$ cat src/rtl/ahb_pkg.sv
// Shared AHB-lite encodings and the burst-length helper used by the arbiter.
package ahb_pkg;

    typedef enum logic [1:0] {
        HT_IDLE   = 2'd0,
        HT_BUSY   = 2'd1,
        HT_NONSEQ = 2'd2,
        HT_SEQ    = 2'd3
    } htrans_e;

    typedef enum logic [2:0] {
        HB_SINGLE = 3'd0,
        HB_INCR   = 3'd1,
        HB_WRAP4  = 3'd2,
        HB_INCR4  = 3'd3,
        HB_WRAP8  = 3'd4,
        HB_INCR8  = 3'd5,
        HB_WRAP16 = 3'd6,
        HB_INCR16 = 3'd7
    } hburst_e;

    localparam logic [1:0] HRESP_OKAY  = 2'd0;
    localparam logic [1:0] HRESP_ERROR = 2'd1;
    localparam int         BEATS_W     = 5;

    // Beats still owed after the NONSEQ of a fixed-length burst.
    function automatic logic [BEATS_W-1:0] burst_beats(input logic [2:0] hburst);
        case (hburst)
            HB_WRAP4,  HB_INCR4:  burst_beats = 5'd3;
            HB_WRAP8,  HB_INCR8:  burst_beats = 5'd7;
            HB_WRAP16, HB_INCR16: burst_beats = 5'd15;
            default:              burst_beats = 5'd0;
        endcase
    endfunction

endpackage

$ cat src/rtl/ahb_rr_picker.sv
// Combinational next-owner selector: round-robin after last_i, or lowest index.
module ahb_rr_picker #(
    parameter int N  = 2,
    parameter int MW = $clog2(N)
) (
    input  logic [N-1:0]  req_i,
    input  logic [MW-1:0] last_i,
    input  logic          mode_i,
    output logic [MW-1:0] idx_o,
    output logic          vld_o
);

    logic [MW-1:0] j;

    always_comb begin
        idx_o = last_i;
        vld_o = 1'b0;
        j     = '0;
        if (mode_i) begin
            for (int i = N - 1; i >= 0; i--) begin
                if (req_i[i]) begin
                    idx_o = MW'(i);
                    vld_o = 1'b1;
                end
            end
        end else begin
            // Descending scan so the nearest requester after last_i wins.
            for (int k = N - 1; k >= 1; k--) begin
                j = MW'((int'(last_i) + k) % N);
                if (req_i[j]) begin
                    idx_o = j;
                    vld_o = 1'b1;
                end
            end
        end
    end

endmodule

$ cat src/rtl/ahb_arbiter.sv
// N-master AHB-lite arbiter and bus mux; holds ownership across bursts and locks.
module ahb_arbiter
    import ahb_pkg::*;
#(
    parameter int NUM_MASTERS = 2,
    parameter int ADDR_WIDTH  = 32,
    parameter int DATA_WIDTH  = 32,
    parameter int ARB_MODE    = 0,
    parameter int MW          = $clog2(NUM_MASTERS)
) (
    input  logic                             hclk,
    input  logic                             hresetn,
    input  logic [2*NUM_MASTERS-1:0]          m_htrans_i,
    input  logic [NUM_MASTERS*ADDR_WIDTH-1:0] m_haddr_i,
    input  logic [NUM_MASTERS-1:0]            m_hwrite_i,
    input  logic [3*NUM_MASTERS-1:0]          m_hsize_i,
    input  logic [3*NUM_MASTERS-1:0]          m_hburst_i,
    input  logic [4*NUM_MASTERS-1:0]          m_hprot_i,
    input  logic [NUM_MASTERS-1:0]            m_hmastlock_i,
    input  logic [NUM_MASTERS*DATA_WIDTH-1:0] m_hwdata_i,
    output logic [NUM_MASTERS-1:0]            m_hready_o,
    output logic [DATA_WIDTH-1:0]             m_hrdata_o,
    output logic [1:0]                        m_hresp_o,
    output logic [1:0]                        htrans_o,
    output logic [ADDR_WIDTH-1:0]             haddr_o,
    output logic                              hwrite_o,
    output logic [2:0]                        hsize_o,
    output logic [2:0]                        hburst_o,
    output logic [3:0]                        hprot_o,
    output logic                              hmastlock_o,
    output logic [DATA_WIDTH-1:0]             hwdata_o,
    input  logic                              hready_i,
    input  logic [DATA_WIDTH-1:0]             hrdata_i,
    input  logic [1:0]                        hresp_i,
    output logic [MW-1:0]                     grant_o,
    output logic                              burst_err_o
);

    logic [NUM_MASTERS-1:0][1:0]            trans_a;
    logic [NUM_MASTERS-1:0][ADDR_WIDTH-1:0] addr_a;
    logic [NUM_MASTERS-1:0][2:0]            size_a, burst_a;
    logic [NUM_MASTERS-1:0][3:0]            prot_a;
    logic [NUM_MASTERS-1:0][DATA_WIDTH-1:0] wdata_a;

    assign trans_a = m_htrans_i;
    assign addr_a  = m_haddr_i;
    assign size_a  = m_hsize_i;
    assign burst_a = m_hburst_i;
    assign prot_a  = m_hprot_i;
    assign wdata_a = m_hwdata_i;

    logic [MW-1:0]      grant_q, grant_d, downer_q, downer_d, pick_idx;
    logic [BEATS_W-1:0] beats_q, beats_d;
    logic               err_q, err_d, pick_vld, switch_ok;
    logic [1:0]         own_trans;
    logic [NUM_MASTERS-1:0] req_oth;

    assign own_trans = trans_a[grant_q];

    always_comb begin
        for (int i = 0; i < NUM_MASTERS; i++)
            req_oth[i] = (trans_a[i] == HT_NONSEQ) && (MW'(i) != grant_q);
    end

    ahb_rr_picker #(.N(NUM_MASTERS), .MW(MW)) u_pick (
        .req_i  (req_oth),
        .last_i (grant_q),
        .mode_i (ARB_MODE != 0),
        .idx_o  (pick_idx),
        .vld_o  (pick_vld)
    );

    assign switch_ok = hready_i && (own_trans == HT_IDLE) && !m_hmastlock_i[grant_q]
                    && (beats_q == '0) && pick_vld;

    always_comb begin
        grant_d  = grant_q;
        downer_d = downer_q;
        beats_d  = beats_q;
        err_d    = 1'b0;
        if (hready_i) begin
            downer_d = grant_q;
            if (switch_ok) grant_d = pick_idx;
            case (own_trans)
                HT_NONSEQ: begin
                    err_d   = (beats_q != '0);
                    beats_d = burst_beats(burst_a[grant_q]);
                end
                HT_SEQ:  if (beats_q != '0) beats_d = beats_q - 5'd1;
                HT_IDLE: begin
                    err_d   = (beats_q != '0);
                    beats_d = '0;
                end
                default: ;
            endcase
        end
        // Early termination after ERROR is legal; a fresh NONSEQ still loads.
        if (hresp_i == HRESP_ERROR) begin
            err_d = 1'b0;
            if (!(hready_i && own_trans == HT_NONSEQ)) beats_d = '0;
        end
    end

    always_ff @(posedge hclk or negedge hresetn) begin
        if (!hresetn) begin
            grant_q  <= '0;
            downer_q <= '0;
            beats_q  <= '0;
            err_q    <= 1'b0;
        end else begin
            grant_q  <= grant_d;
            downer_q <= downer_d;
            beats_q  <= beats_d;
            err_q    <= err_d;
        end
    end

    always_comb begin
        m_hready_o          = '0;
        m_hready_o[grant_q] = hready_i;
    end

    assign m_hrdata_o  = hrdata_i;
    assign m_hresp_o   = hresp_i;
    assign htrans_o    = own_trans;
    assign haddr_o     = addr_a[grant_q];
    assign hwrite_o    = m_hwrite_i[grant_q];
    assign hsize_o     = size_a[grant_q];
    assign hburst_o    = burst_a[grant_q];
    assign hprot_o     = prot_a[grant_q];
    assign hmastlock_o = m_hmastlock_i[grant_q];
    assign hwdata_o    = wdata_a[downer_q];
    assign grant_o     = grant_q;
    assign burst_err_o = err_q;

endmodule
$ cat config.mk
export PLATFORM = asap7
export DESIGN_NAME = ahb_arbiter
export DESIGN_NICKNAME = d
export VERILOG_FILES = /design/src/rtl/ahb_pkg.sv /design/src/rtl/ahb_rr_picker.sv /design/src/rtl/ahb_arbiter.sv
export SDC_FILE = /design/constraint.sdc
export NUM_CORES = 1
export LEC_CHECK = 0
export BUFFER_PORTS_ARGS = -buffer_cell BUFx2_ASAP7_75t_R
export CAP_MARGIN = 15
export CORE_MARGIN = 1.2
export CORE_UTILIZATION = 29
export CORNER = TC
export DETAILED_ROUTE_END_ITERATION = 16
export PLACE_DENSITY = 0.83
export SETUP_SLACK_MARGIN = 5.0
export SYNTH_ARGS = -nofsm -noshare
export SYNTH_HDL_FRONTEND = slang
export SYNTH_HIERARCHICAL = 1
export SYNTH_MINIMUM_KEEP_SIZE = 0
export SYNTH_SLANG_ARGS = --single-unit
$ cat constraint.sdc
# times in ps, capacitances in fF
create_clock -name hclk -period 250 [get_ports hclk]
set_clock_uncertainty 5 [all_clocks]
set_input_delay 12.5 -clock hclk [delete_from_list [all_inputs] [get_ports hclk]]
set_output_delay 12.5 -clock hclk [all_outputs]
set_load 2 [all_outputs]
==> out/summary.txt, run 1 <==
Status -> finished, violations left
Failing checks -> setup timing
CP max stage delay -> 66 ps
Routability-driven placement congestion ratio -> 0.557
Seq/Total Area, Yosys -> 11.4%
Critical Path End Type -> flop
PD cells -> 9020 nW/µm²
Top cell type's share of synthesized area -> 27.3%
Layout Utilization -> 54.8%
Logic pwr share -> 85.4%
Relative slew slack -> 85.8%
Routed len/inst -> 2.02 µm
FP Rows -> 34
Nets -> 707
Max Transition Viols Final -> 0
Maxcap violations -> 0
Syn Inst Count -> 281
Tmin final -> 253 ps
Synth top area cells -> AND2x2 (27%), AO21x1 (26%), BUFx2 (13%)
Cells along the critical path -> BUFx3 > BUFx6f > AND2x4 > AO21x1 > OA211x2 > OA21x2 > OA21x2
Core Region -> 87.2 µm²
Die W -> 12.0 µm
CTS H-tree depth -> 1
Post-DRT Antenna Nets -> 0
CP max FO -> 6
Final setup violation count -> 19
F_max -> 3950 MHz
Synth warn -> 33
Half-perimeter wire length after placement -> 988 µm
Detailed Route WL -> 1170 µm
Mean Syn Cell Area -> 0.0945 µm²
Via count -> 3499
Final Instance Area -> 47.8 µm²
Internal power -> 255 µW
Worst-path clk slew -> 16 ps
GRT overflow -> 0
Worst EP arrival -> 279 ps
Max IR drop VDD -> 3080 µV
Clock power share -> 5.8%
M2 Routed Length -> 358 µm
DRT iter0 DRCs -> 22
Port Buffers -> 244
Worst-margin pin slew -> 45.5 ps
DRC Markers -> 0
P_leak -> 0.0501 µW
CTS buffer count -> 3
Clock Latency Late Sink -> 38 ps
Yosys reg bits -> 8
Die Y -> 12.0 µm
Total die area -> 143 µm²
Final Cycle Share -> 101%
Diodes inserted -> 0
P_sw -> 177 µW
Clock root buffer -> BUFx2
Final Hold Viols -> 0
Via/cell ratio -> 6.03
Layout cell share with drive strength beyond 1 -> 74.2%
Pre-antenna DRT Iters -> 2
Largest net degree at the start of global routing -> 43
Clk sinks -> 8
Worst path buffer plus inverter count -> 2
Area Growth Syn to Fin -> 80.0%
M3 routed WL -> 469 µm
Slowest CP cell -> DFFASRHQNx1
Post-DP Area -> 43.8 µm²
Most used cell, CP -> OA21x2
I/O pin total -> 309
Setup ws final -> -3.17 ps
Kind of cell adding the most delay to the critical path -> compound AO/OA/AOI/OAI gates
Share of power burned in registers -> 8.8%
CP required -> 276 ps
Synth cell types -> 25
Initial Utilization -> 30.4%
Vias in the first global route -> 3421
WL M4 -> 276 µm
CTS tree -> built
Gr usage total -> 8.92%
Clock tree buffer depth -> 2
Net Sw Frac -> 41.0%
Setup crit start kind -> flop
First-pass GRT wire length -> 1710 µm
Unrepaired setup endpoints after global routing -> true
Worst Path Class, Setup -> flop to flop
Yosys top cell by area -> AND2x2
Hold Crit Class -> input port to flop
Synthesized area -> 26.6 µm²
==> power by group through the flow <==
stage / registers [µW] / clock network, µW / logic, µW
floorplan: 41.8 / 0 / 209
global placement: 39.3 / 0 / 321
detailed placement: 39.6 / 0 / 324
CTS: 38.1 / 24.8 / 340
global route: 38.6 / 26.3 / 384
finish: 38.2 / 24.8 / 369
==> worst reg2reg max path, stage by stage (launching register included) <==
cell and delay, ps:
DFFASRHQNx1 66, BUFx3 29, BUFx6f 21, AND2x4 18, AO21x1 23, OA211x2 38, OA21x2 24, OA21x2 23
==> logic make-up (layout without fill, tap and decap cells) <==
group | Yosys count | in the layout | share of synthesized area [%]
XOR/XNOR | 1 | 1 | 0.604
AND/OR/NAND/NOR | 105 | 105 | 35.1
flip-flops | 8 | 8 | 11.4
buffers and inverters | 66 | 289 | 17.5
other | 2 | 10 | 0.329
AO/OA/AOI/OAI | 99 | 99 | 35.0
==> area by class of cell <==
class,count,area (µm²)
well taps,68,1.98
clock buffers,3,0.219
flip-flops and latches,8,3.03
repair buffers,272,21.7
fillers,450,39.4
tie cells,10,0.437
inverters,13,0.700
multi-input cells,205,19.7
repair inverters,1,0.0875
==> synth_stat cells <==
library cell,count
AO21x1,78
AND2x2,83
AO21x2,1
AND4x1,5
INVx1,12
NOR2x1,4
AND3x1,6
BUFx2,49
OA21x2,6
OR2x2,2
NAND3x1,1
INVx4,1
TIELOx1,1
DFFASRHQNx1,8
AO32x1,2
OA211x2,4
OA22x2,1
OAI21x1,2
OA31x2,1
BUFx6f,2
TIEHIx1,1
BUFx3,2
XNOR2x2,1
AOI21x1,4
NAND2x1,4
==> timing repair <==
action / CTS / global route
setup buffers: 5 / 3
hold buffers: 4 / 0
resized for setup: 23 / 45
cloned: 0 / 4
pin swaps: 3 / 16
setup endpoints to repair: 53 / 50
endpoints found under the hold margin: 9 / 0
==> placed cells by master (no fill, tap or decap), drive strengths merged <==
master / count
AND2: 83
AND3: 6
AND4: 5
AO21: 79
AO32: 2
AOI21: 4
BUF: 275
DFFASRHQN: 8
INV: 14
NAND2: 4
NAND3: 1
NOR2: 4
OA21: 6
OA211: 4
OA22: 1
OA31: 1
OAI21: 2
OR2: 2
TIEHI: 8
TIELO: 2
XNOR2: 1
==> registers in the layout (all words and copies together), names as in the netlist <==
| name | flops |
|---|---|
| downer_q | 1 |
| beats_q | 5 |
| grant_o | 1 |
| burst_err_o | 1 |
==> worst paths after layout <==
check	startpoint	to	slack [ps]	cells past startpoint
max in group asynchronous	hresetn	beats_q[2]$_DFF_PN0_	213	4
min	hready_i	burst_err_o$_DFF_PN0_	4	2
min reg2reg	beats_q[3]$_DFF_PN0_	beats_q[3]$_DFF_PN0_	73	2
max reg2reg	grant_o$_DFFE_PN0P_	beats_q[3]$_DFF_PN0_	-3	7
max	grant_o$_DFFE_PN0P_	beats_q[3]$_DFF_PN0_	-3	7
min in group asynchronous	hresetn	burst_err_o$_DFF_PN0_	12	4
==> stage by stage <==
stage	worst slack [ps]	hold slack, ps	setup TNS (ps)	power (µW)	std cells
global route	-9.81	4.52	-212	449	580
detailed placement	-8.09	8.13	-17.2	363	561
global placement	-5.96	7.87	-6.65	360	561
CTS	2.34	3.44	0	403	573
floorplan	-26.8	-13.7	-26.8	251	289
finish	-3.17	3.79	-24.5	432	580
==> per-layer routing <==
metal  share of wire [%]  global-route usage, %  vias to the layer above
M3                    40                   15.7                      339
M1                     -                      -                     1353
M7                     0                      0                        -
M4                    24                   9.48                      112
M6                  0.17                  0.258                        0
M5                   5.6                   2.66                       10
M2                    31                   16.2                     1685
(Power assumes the default switching activity.)
==> run 2, diff against run 1 <==
--- a/config.mk
+++ b/config.mk
@@ -11,6 +11,7 @@
 export CORE_UTILIZATION = 29
 export CORNER = TC
 export DETAILED_ROUTE_END_ITERATION = 16
+export HOLD_SLACK_MARGIN = 10.0
 export PLACE_DENSITY = 0.83
 export SETUP_SLACK_MARGIN = 5.0
 export SYNTH_ARGS = -nofsm -noshare
==> run 2 against run 1 <==
The flow still finishes with violations (setup timing). First-iteration DRC count shrank 4.5%. Utilization is the same. Critical path depth unchanged. Hold slack better by 6.4 ps. Largest cell class unchanged.
==> out/summary.txt, run 2 (synthesized netlist as in run 1, its figures left out) <==
Status -> finished, violations left (unchanged)
Failing checks -> setup timing (unchanged)
Hold slack -> 10.1 ps (was 3.79 ps)
Initial Utilization -> 30.4% (unchanged)
Post-DRT Antenna Nets -> 0 (unchanged)
Clk sinks -> 8 (unchanged)
Worst Path Class, Setup -> flop to flop (unchanged)
FP Rows -> 34 (unchanged)
First-pass GRT wire length -> 1720 µm (was 1710 µm)
Most used cell, CP -> OA21x2 (unchanged)
Worst EP arrival -> 281 ps (was 279 ps)
CTS tree -> built (unchanged)
Routed len/inst -> 2.01 µm (was 2.02 µm)
Area Growth Syn to Fin -> 80.0% (unchanged)
DRC Markers -> 0 (unchanged)
M2 Routed Length -> 350 µm (was 358 µm)
FILL cells -> 449 (was 450)
Gr usage total -> 8.94% (was 8.92%)
Max Transition Viols Final -> 0 (unchanged)
Die Y -> 12.0 µm (unchanged)
Kind of cell adding the most delay to the critical path -> compound AO/OA/AOI/OAI gates (unchanged)
Half-perimeter wire length after placement -> 988 µm (unchanged)
Setup ws final -> -4.13 ps (was -3.17 ps)
M3 routed WL -> 470 µm (was 469 µm)
Tmin final -> 254 ps (was 253 ps)
Final Hold Viols -> 0 (unchanged)
Nets -> 708 (was 707)
CP max stage delay -> 66 ps (about the same)
Via count -> 3485 (was 3499)
Clock Latency Late Sink -> 38 ps (about the same)
Largest net degree at the start of global routing -> 43 (unchanged)
Pre-antenna DRT Iters -> 3 (was 2)
Core Region -> 87.2 µm² (unchanged)
CTS buffer count -> 3 (unchanged)
F_max -> 3930 MHz (was 3950 MHz)
Setup crit start kind -> flop (unchanged)
Most frequent cells in the layout -> BUFx2 (236), AO21x1 (77), AND2x2 (70) (was BUFx2 (234), AO21x1 (77), AND2x2 (70))
Die W -> 12.0 µm (unchanged)
Port Buffers -> 244 (unchanged)
Total power -> 431 µW (was 432 µW)
Commonest non-fill, non-tap cell in the layout -> BUFx2 (unchanged)
Worst-margin pin slew -> 46.6 ps (was 45.5 ps)
Largest Register -> beats_q (unchanged)
WL M4 -> 279 µm (was 276 µm)
Clock tree buffer depth -> 2 (unchanged)
Detailed Route WL -> 1170 µm (about the same)
Diodes inserted -> 0 (unchanged)
Final setup violation count -> 20 (was 19)
Critical Path End Type -> flop (unchanged)
Max IR drop VDD -> 3090 µV (was 3080 µV)
Clock root buffer -> BUFx2 (unchanged)
CP max FO -> 6 (unchanged)
Worst path buffer plus inverter count -> 2 (unchanged)
Worst-path clk slew -> 17 ps (was 16 ps)
Maxcap violations -> 0 (unchanged)
Max reg flops -> 5 (unchanged)
Final Cycle Share -> 102% (was 101%)
I/O pin total -> 309 (unchanged)
Vias in the first global route -> 3429 (was 3421)
Via/cell ratio -> 6.00 (was 6.03)
Cells along the critical path -> BUFx3 > BUFx6f > AND2x4 > AO21x1 > OA211x2 > OA21x2 > OA21x2 (unchanged)
Relative slew slack -> 85.4% (was 85.8%)
GRT overflow -> 0 (unchanged)
PD cells -> 9010 nW/µm² (was 9020 nW/µm²)
Layout cell share with drive strength beyond 1 -> 74.3% (was 74.2%)
CP required -> 276 ps (about the same)
Unrepaired setup endpoints after global routing -> true (unchanged)
P_leak -> 0.0501 µW (about the same)
Hold Crit Class -> input port to async pin (was input port to flop)
DRT iter0 DRCs -> 21 (was 22)
Total die area -> 143 µm² (unchanged)
Routability-driven placement congestion ratio -> 0.557 (unchanged)
Slowest CP cell -> DFFASRHQNx1 (unchanged)
CTS H-tree depth -> 1 (unchanged)
Final TNS setup -> -40.1 ps (was -24.5 ps)
-- run 2: per-layer routing --
layer | up-vias | global-route usage [%] | share of wire, %
M1 | 1355 | - | -
M2 | 1658 | 16.3 | 30
M3 | 350 | 15.7 | 40
M4 | 112 | 9.48 | 24
M5 | 10 | 2.66 | 5.7
M6 | 0 | 0.258 | 0.17
M7 | - | 0 | 0
-- run 2: final cells by class --
class                           instances  area (µm²)  area share [%]
Inverter                               13       0.700            1.46
Tie cell                               10       0.437           0.915
Sequential cell                         8        3.03            6.34
Timing Repair Buffer                  273        21.7            45.3
Multi-Input combinational cell        205        19.7            41.2
Clock buffer                            3       0.219           0.457
Timing Repair inverter                  1      0.0875           0.183
Tap cell                               68        1.98            4.15
-- run 2: stage by stage --
step	util, %	instance area (µm²)	instances	setup slack, ps
global route	54.8	47.8	581	-9.81
detailed placement	50.3	43.8	561	-8.09
floorplan	-	27.0	289	-26.8
finish	54.8	47.8	581	-4.13
CTS	52.2	45.5	575	2.34
global placement	50.3	43.8	561	-5.96
-- run 2: worst paths after layout --
check	depth (start not counted)	to	slack (ps)	start
max reg2reg	7	beats_q[3]$_DFF_PN0_	-4	grant_o$_DFFE_PN0P_
max in group asynchronous	4	beats_q[2]$_DFF_PN0_	213	hresetn
min	4	downer_q$_DFFE_PN0P_	10	hresetn
max	7	beats_q[3]$_DFF_PN0_	-4	grant_o$_DFFE_PN0P_
min reg2reg	2	beats_q[3]$_DFF_PN0_	74	beats_q[3]$_DFF_PN0_
min in group hclk	0	m_hrdata_o[27]	20	hrdata_i[27]
-- run 2: tightest hold or removal path, delay by kind of cell --
| family | cells | cell delay [ps] |
|---|---|---|
| buffers and inverters | 4 | 72 |
-- run 2: what timing repair did --
item	in CTS	in global routing
pin swaps	3	16
hold buffers	6	0
hold endpoints to repair	10	0
gates resized for setup	23	45
setup endpoints to repair	53	50
setup buffers	5	2
cloned	0	4
-- run 2: power breakdown --
part	internal (µW)	switching, µW
Sequential	34.8	3.34
Clock	12.3	13.0
Combinational	207	161
Total	254	177
==> run 3, diff against run 2 <==
--- a/config.mk
+++ b/config.mk
@@ -8,11 +8,12 @@
 export BUFFER_PORTS_ARGS = -buffer_cell BUFx2_ASAP7_75t_R
 export CAP_MARGIN = 15
 export CORE_MARGIN = 1.2
-export CORE_UTILIZATION = 29
+export CORE_UTILIZATION = 30
 export CORNER = TC
+export CTS_BUF_LIST = BUFx2_ASAP7_75t_R BUFx4_ASAP7_75t_R BUFx8_ASAP7_75t_R
 export DETAILED_ROUTE_END_ITERATION = 16
 export HOLD_SLACK_MARGIN = 10.0
-export PLACE_DENSITY = 0.83
+export PLACE_DENSITY = 0.85
 export SETUP_SLACK_MARGIN = 5.0
 export SYNTH_ARGS = -nofsm -noshare
 export SYNTH_HDL_FRONTEND = slang
==> run 3 against run 2 <==
The run still ends with setup timing unresolved. Clock-buffer cell count stayed put. Non-clock buffer count is 6 lower. Largest cell class unchanged. Total power is 5.6% lower. Setup slack worse by 0.85 ps. Cell area is 3.7% lower.
==> out/summary.txt, run 3 (synthesized netlist as in run 1, its figures left out) <==
Final Instance Area -> 46.0 µm² (was 47.8 µm²)
Setup ws final -> -4.98 ps (was -4.13 ps)
Final Cycle Share -> 102% (about the same)
CP required -> 276 ps (about the same)
Half-perimeter wire length after placement -> 981 µm (was 988 µm)
Die W -> 11.8 µm (was 12.0 µm)
Largest net degree at the start of global routing -> 43 (unchanged)
Largest Register -> beats_q (unchanged)
Via/cell ratio -> 6.03 (was 6.00)
Max IR drop VDD -> 2040 µV (was 3090 µV)
Hold Crit Class -> input port to async pin (unchanged)
DP Cell Count -> 560 (was 561)
Cells along the critical path -> BUFx6f > AND2x4 > AO32x1 > AND2x2 > OA211x2 > OA31x2 (was BUFx3 > BUFx6f > AND2x4 > AO21x1 > OA211x2 > OA21x2 > OA21x2)
F_max -> 3920 MHz (was 3930 MHz)
Unrepaired setup endpoints after global routing -> true (unchanged)
FP Rows -> 34 (unchanged)
CTS buffer count -> 3 (unchanged)
Area Growth Syn to Fin -> 73.3% (was 80.0%)
Post-DP Area -> 43.8 µm² (about the same)
Commonest non-fill, non-tap cell in the layout -> BUFx2 (unchanged)
Post-DRT Antenna Nets -> 0 (unchanged)
P_leak -> 0.0460 µW (was 0.0501 µW)
Max reg flops -> 5 (unchanged)
Vias in the first global route -> 3441 (was 3429)
Initial Utilization -> 31.0% (was 30.4%)
Final TNS setup -> -56.4 ps (was -40.1 ps)
Clock Latency Late Sink -> 37 ps (was 38 ps)
Final setup violation count -> 31 (was 20)
Via count -> 3460 (was 3485)
Gr usage total -> 9.02% (was 8.94%)
PD cells -> 8830 nW/µm² (was 9010 nW/µm²)
Routability-driven placement congestion ratio -> 0.560 (was 0.557)
Pre-antenna DRT Iters -> 2 (was 3)
WL M4 -> 290 µm (was 279 µm)
Nets -> 701 (was 708)
Setup crit start kind -> flop (unchanged)
Critical Path End Type -> flop (unchanged)
Diodes inserted -> 0 (unchanged)
Die Y -> 11.8 µm (was 12.0 µm)
Dpl ws -> 2.55 ps (was -8.09 ps)
Tmin final -> 255 ps (was 254 ps)
M3 routed WL -> 406 µm (was 470 µm)
Final Instance Count excl. Fillers -> 574 (was 581)
CTS tree -> built (unchanged)
Clk sinks -> 8 (unchanged)
M2 Routed Length -> 321 µm (was 350 µm)
GRT overflow -> 0 (unchanged)
Clock root buffer -> BUFx2 (unchanged)
Worst EP arrival -> 281 ps (about the same)
Hold slack -> 12.4 ps (was 10.1 ps)
CP max FO -> 8 (was 6)
Worst Path Class, Setup -> flop to flop (unchanged)
DRC Markers -> 0 (unchanged)
Total die area -> 139 µm² (was 143 µm²)
Layout cell share with drive strength beyond 1 -> 73.9% (was 74.3%)
Status -> finished, violations left (unchanged)
Final Hold Viols -> 0 (unchanged)
FILL cells -> 440 (was 449)
Core Region -> 85.8 µm² (was 87.2 µm²)
Detailed Route WL -> 1120 µm (was 1170 µm)
CP max stage delay -> 66 ps (about the same)
Max Transition Viols Final -> 0 (unchanged)
I/O pin total -> 309 (unchanged)
Worst-margin pin slew -> 60.3 ps (was 46.6 ps)
Failing checks -> setup timing (unchanged)
DRT iter0 DRCs -> 33 (was 21)
Clock tree buffer depth -> 2 (unchanged)
Most frequent cells in the layout -> BUFx2 (248), AO21x1 (76), AND2x2 (75) (was BUFx2 (236), AO21x1 (77), AND2x2 (70))
Port Buffers -> 244 (unchanged)
Maxcap violations -> 0 (unchanged)
Relative slew slack -> 81.2% (was 85.4%)
Worst-path clk slew -> 15 ps (was 17 ps)
Routed len/inst -> 1.95 µm (was 2.01 µm)
CTS H-tree depth -> 1 (unchanged)
Slowest CP cell -> DFFASRHQNx1 (unchanged)
First-pass GRT wire length -> 1640 µm (was 1720 µm)
-- run 3: cell count changes in the layout (fill, tap and decap cells not counted), sizes merged --
cell	change
BUF	-6
INV	-1
-- run 3: layer usage --
metal,global-route usage [%],part of all wire (%)
M6,0.454,0.36
M2,15.3,29
M5,3.71,8.7
M7,0,0
M4,10.1,26
M3,15.7,36
-- run 3: cell type report --
type	instances	area [µm²]	share of cell area, %
clock buffer	3	0.219	0.475
multi-input combinational	205	19.3	41.9
sequential	8	3.03	6.59
timing repair buffer	267	20.4	44.3
tap	68	1.98	4.31
tie	10	0.437	0.950
inverter	13	0.656	1.43
-- run 3: stage by stage --
step | util, % | total power (µW)
floorplan | - | 251
global placement | 51.0 | 359
detailed placement | 51.0 | 362
CTS | 53.2 | 403
global route | 53.7 | 423
finish | 53.7 | 407
-- run 3: power by group --
group / switching (µW) / leakage (µW) / internal [µW]
logic: 155 / 0.0445 / 189
clock network: 12.2 / 0.000205 / 12.2
registers: 3.35 / 0.00130 / 34.9
total: 170 / 0.0460 / 237
-- run 3: worst max-delay path: cells and delay by family, from the launching register on --
family	cells	cell delay, ps
AO/OA/AOI/OAI	3	96
buffers and inverters	1	31
AND/OR/NAND/NOR	2	49
flip-flops	1	66
-- run 3: repair_timing --
| action | 4_1_cts | 5_1_grt |
|---|---|---|
| hold endpoints to repair | 10 | 0 |
| gates resized for setup | 32 | 5 |
| pin swaps | 9 | 3 |
| cloned | 1 | 1 |
| setup buffers | 1 | 2 |
| endpoints found under the setup margin | 77 | 79 |
| hold buffers | 6 | 0 |
-- run 3: final timing paths --
path	startpoint	to	slack, ps	depth (start not counted)
min in group hclk	hrdata_i[10]	m_hrdata_o[10]	20	0
hold reg to reg	beats_q[3]$_DFF_PN0_	beats_q[3]$_DFF_PN0_	73	2
setup / recovery	grant_o$_DFFE_PN0P_	beats_q[1]$_DFF_PN0_	-5	6
setup reg to reg	grant_o$_DFFE_PN0P_	beats_q[1]$_DFF_PN0_	-5	6
max in group asynchronous	hresetn	beats_q[4]$_DFF_PN0_	213	4
hold / removal	hresetn	beats_q[2]$_DFF_PN0_	12	4
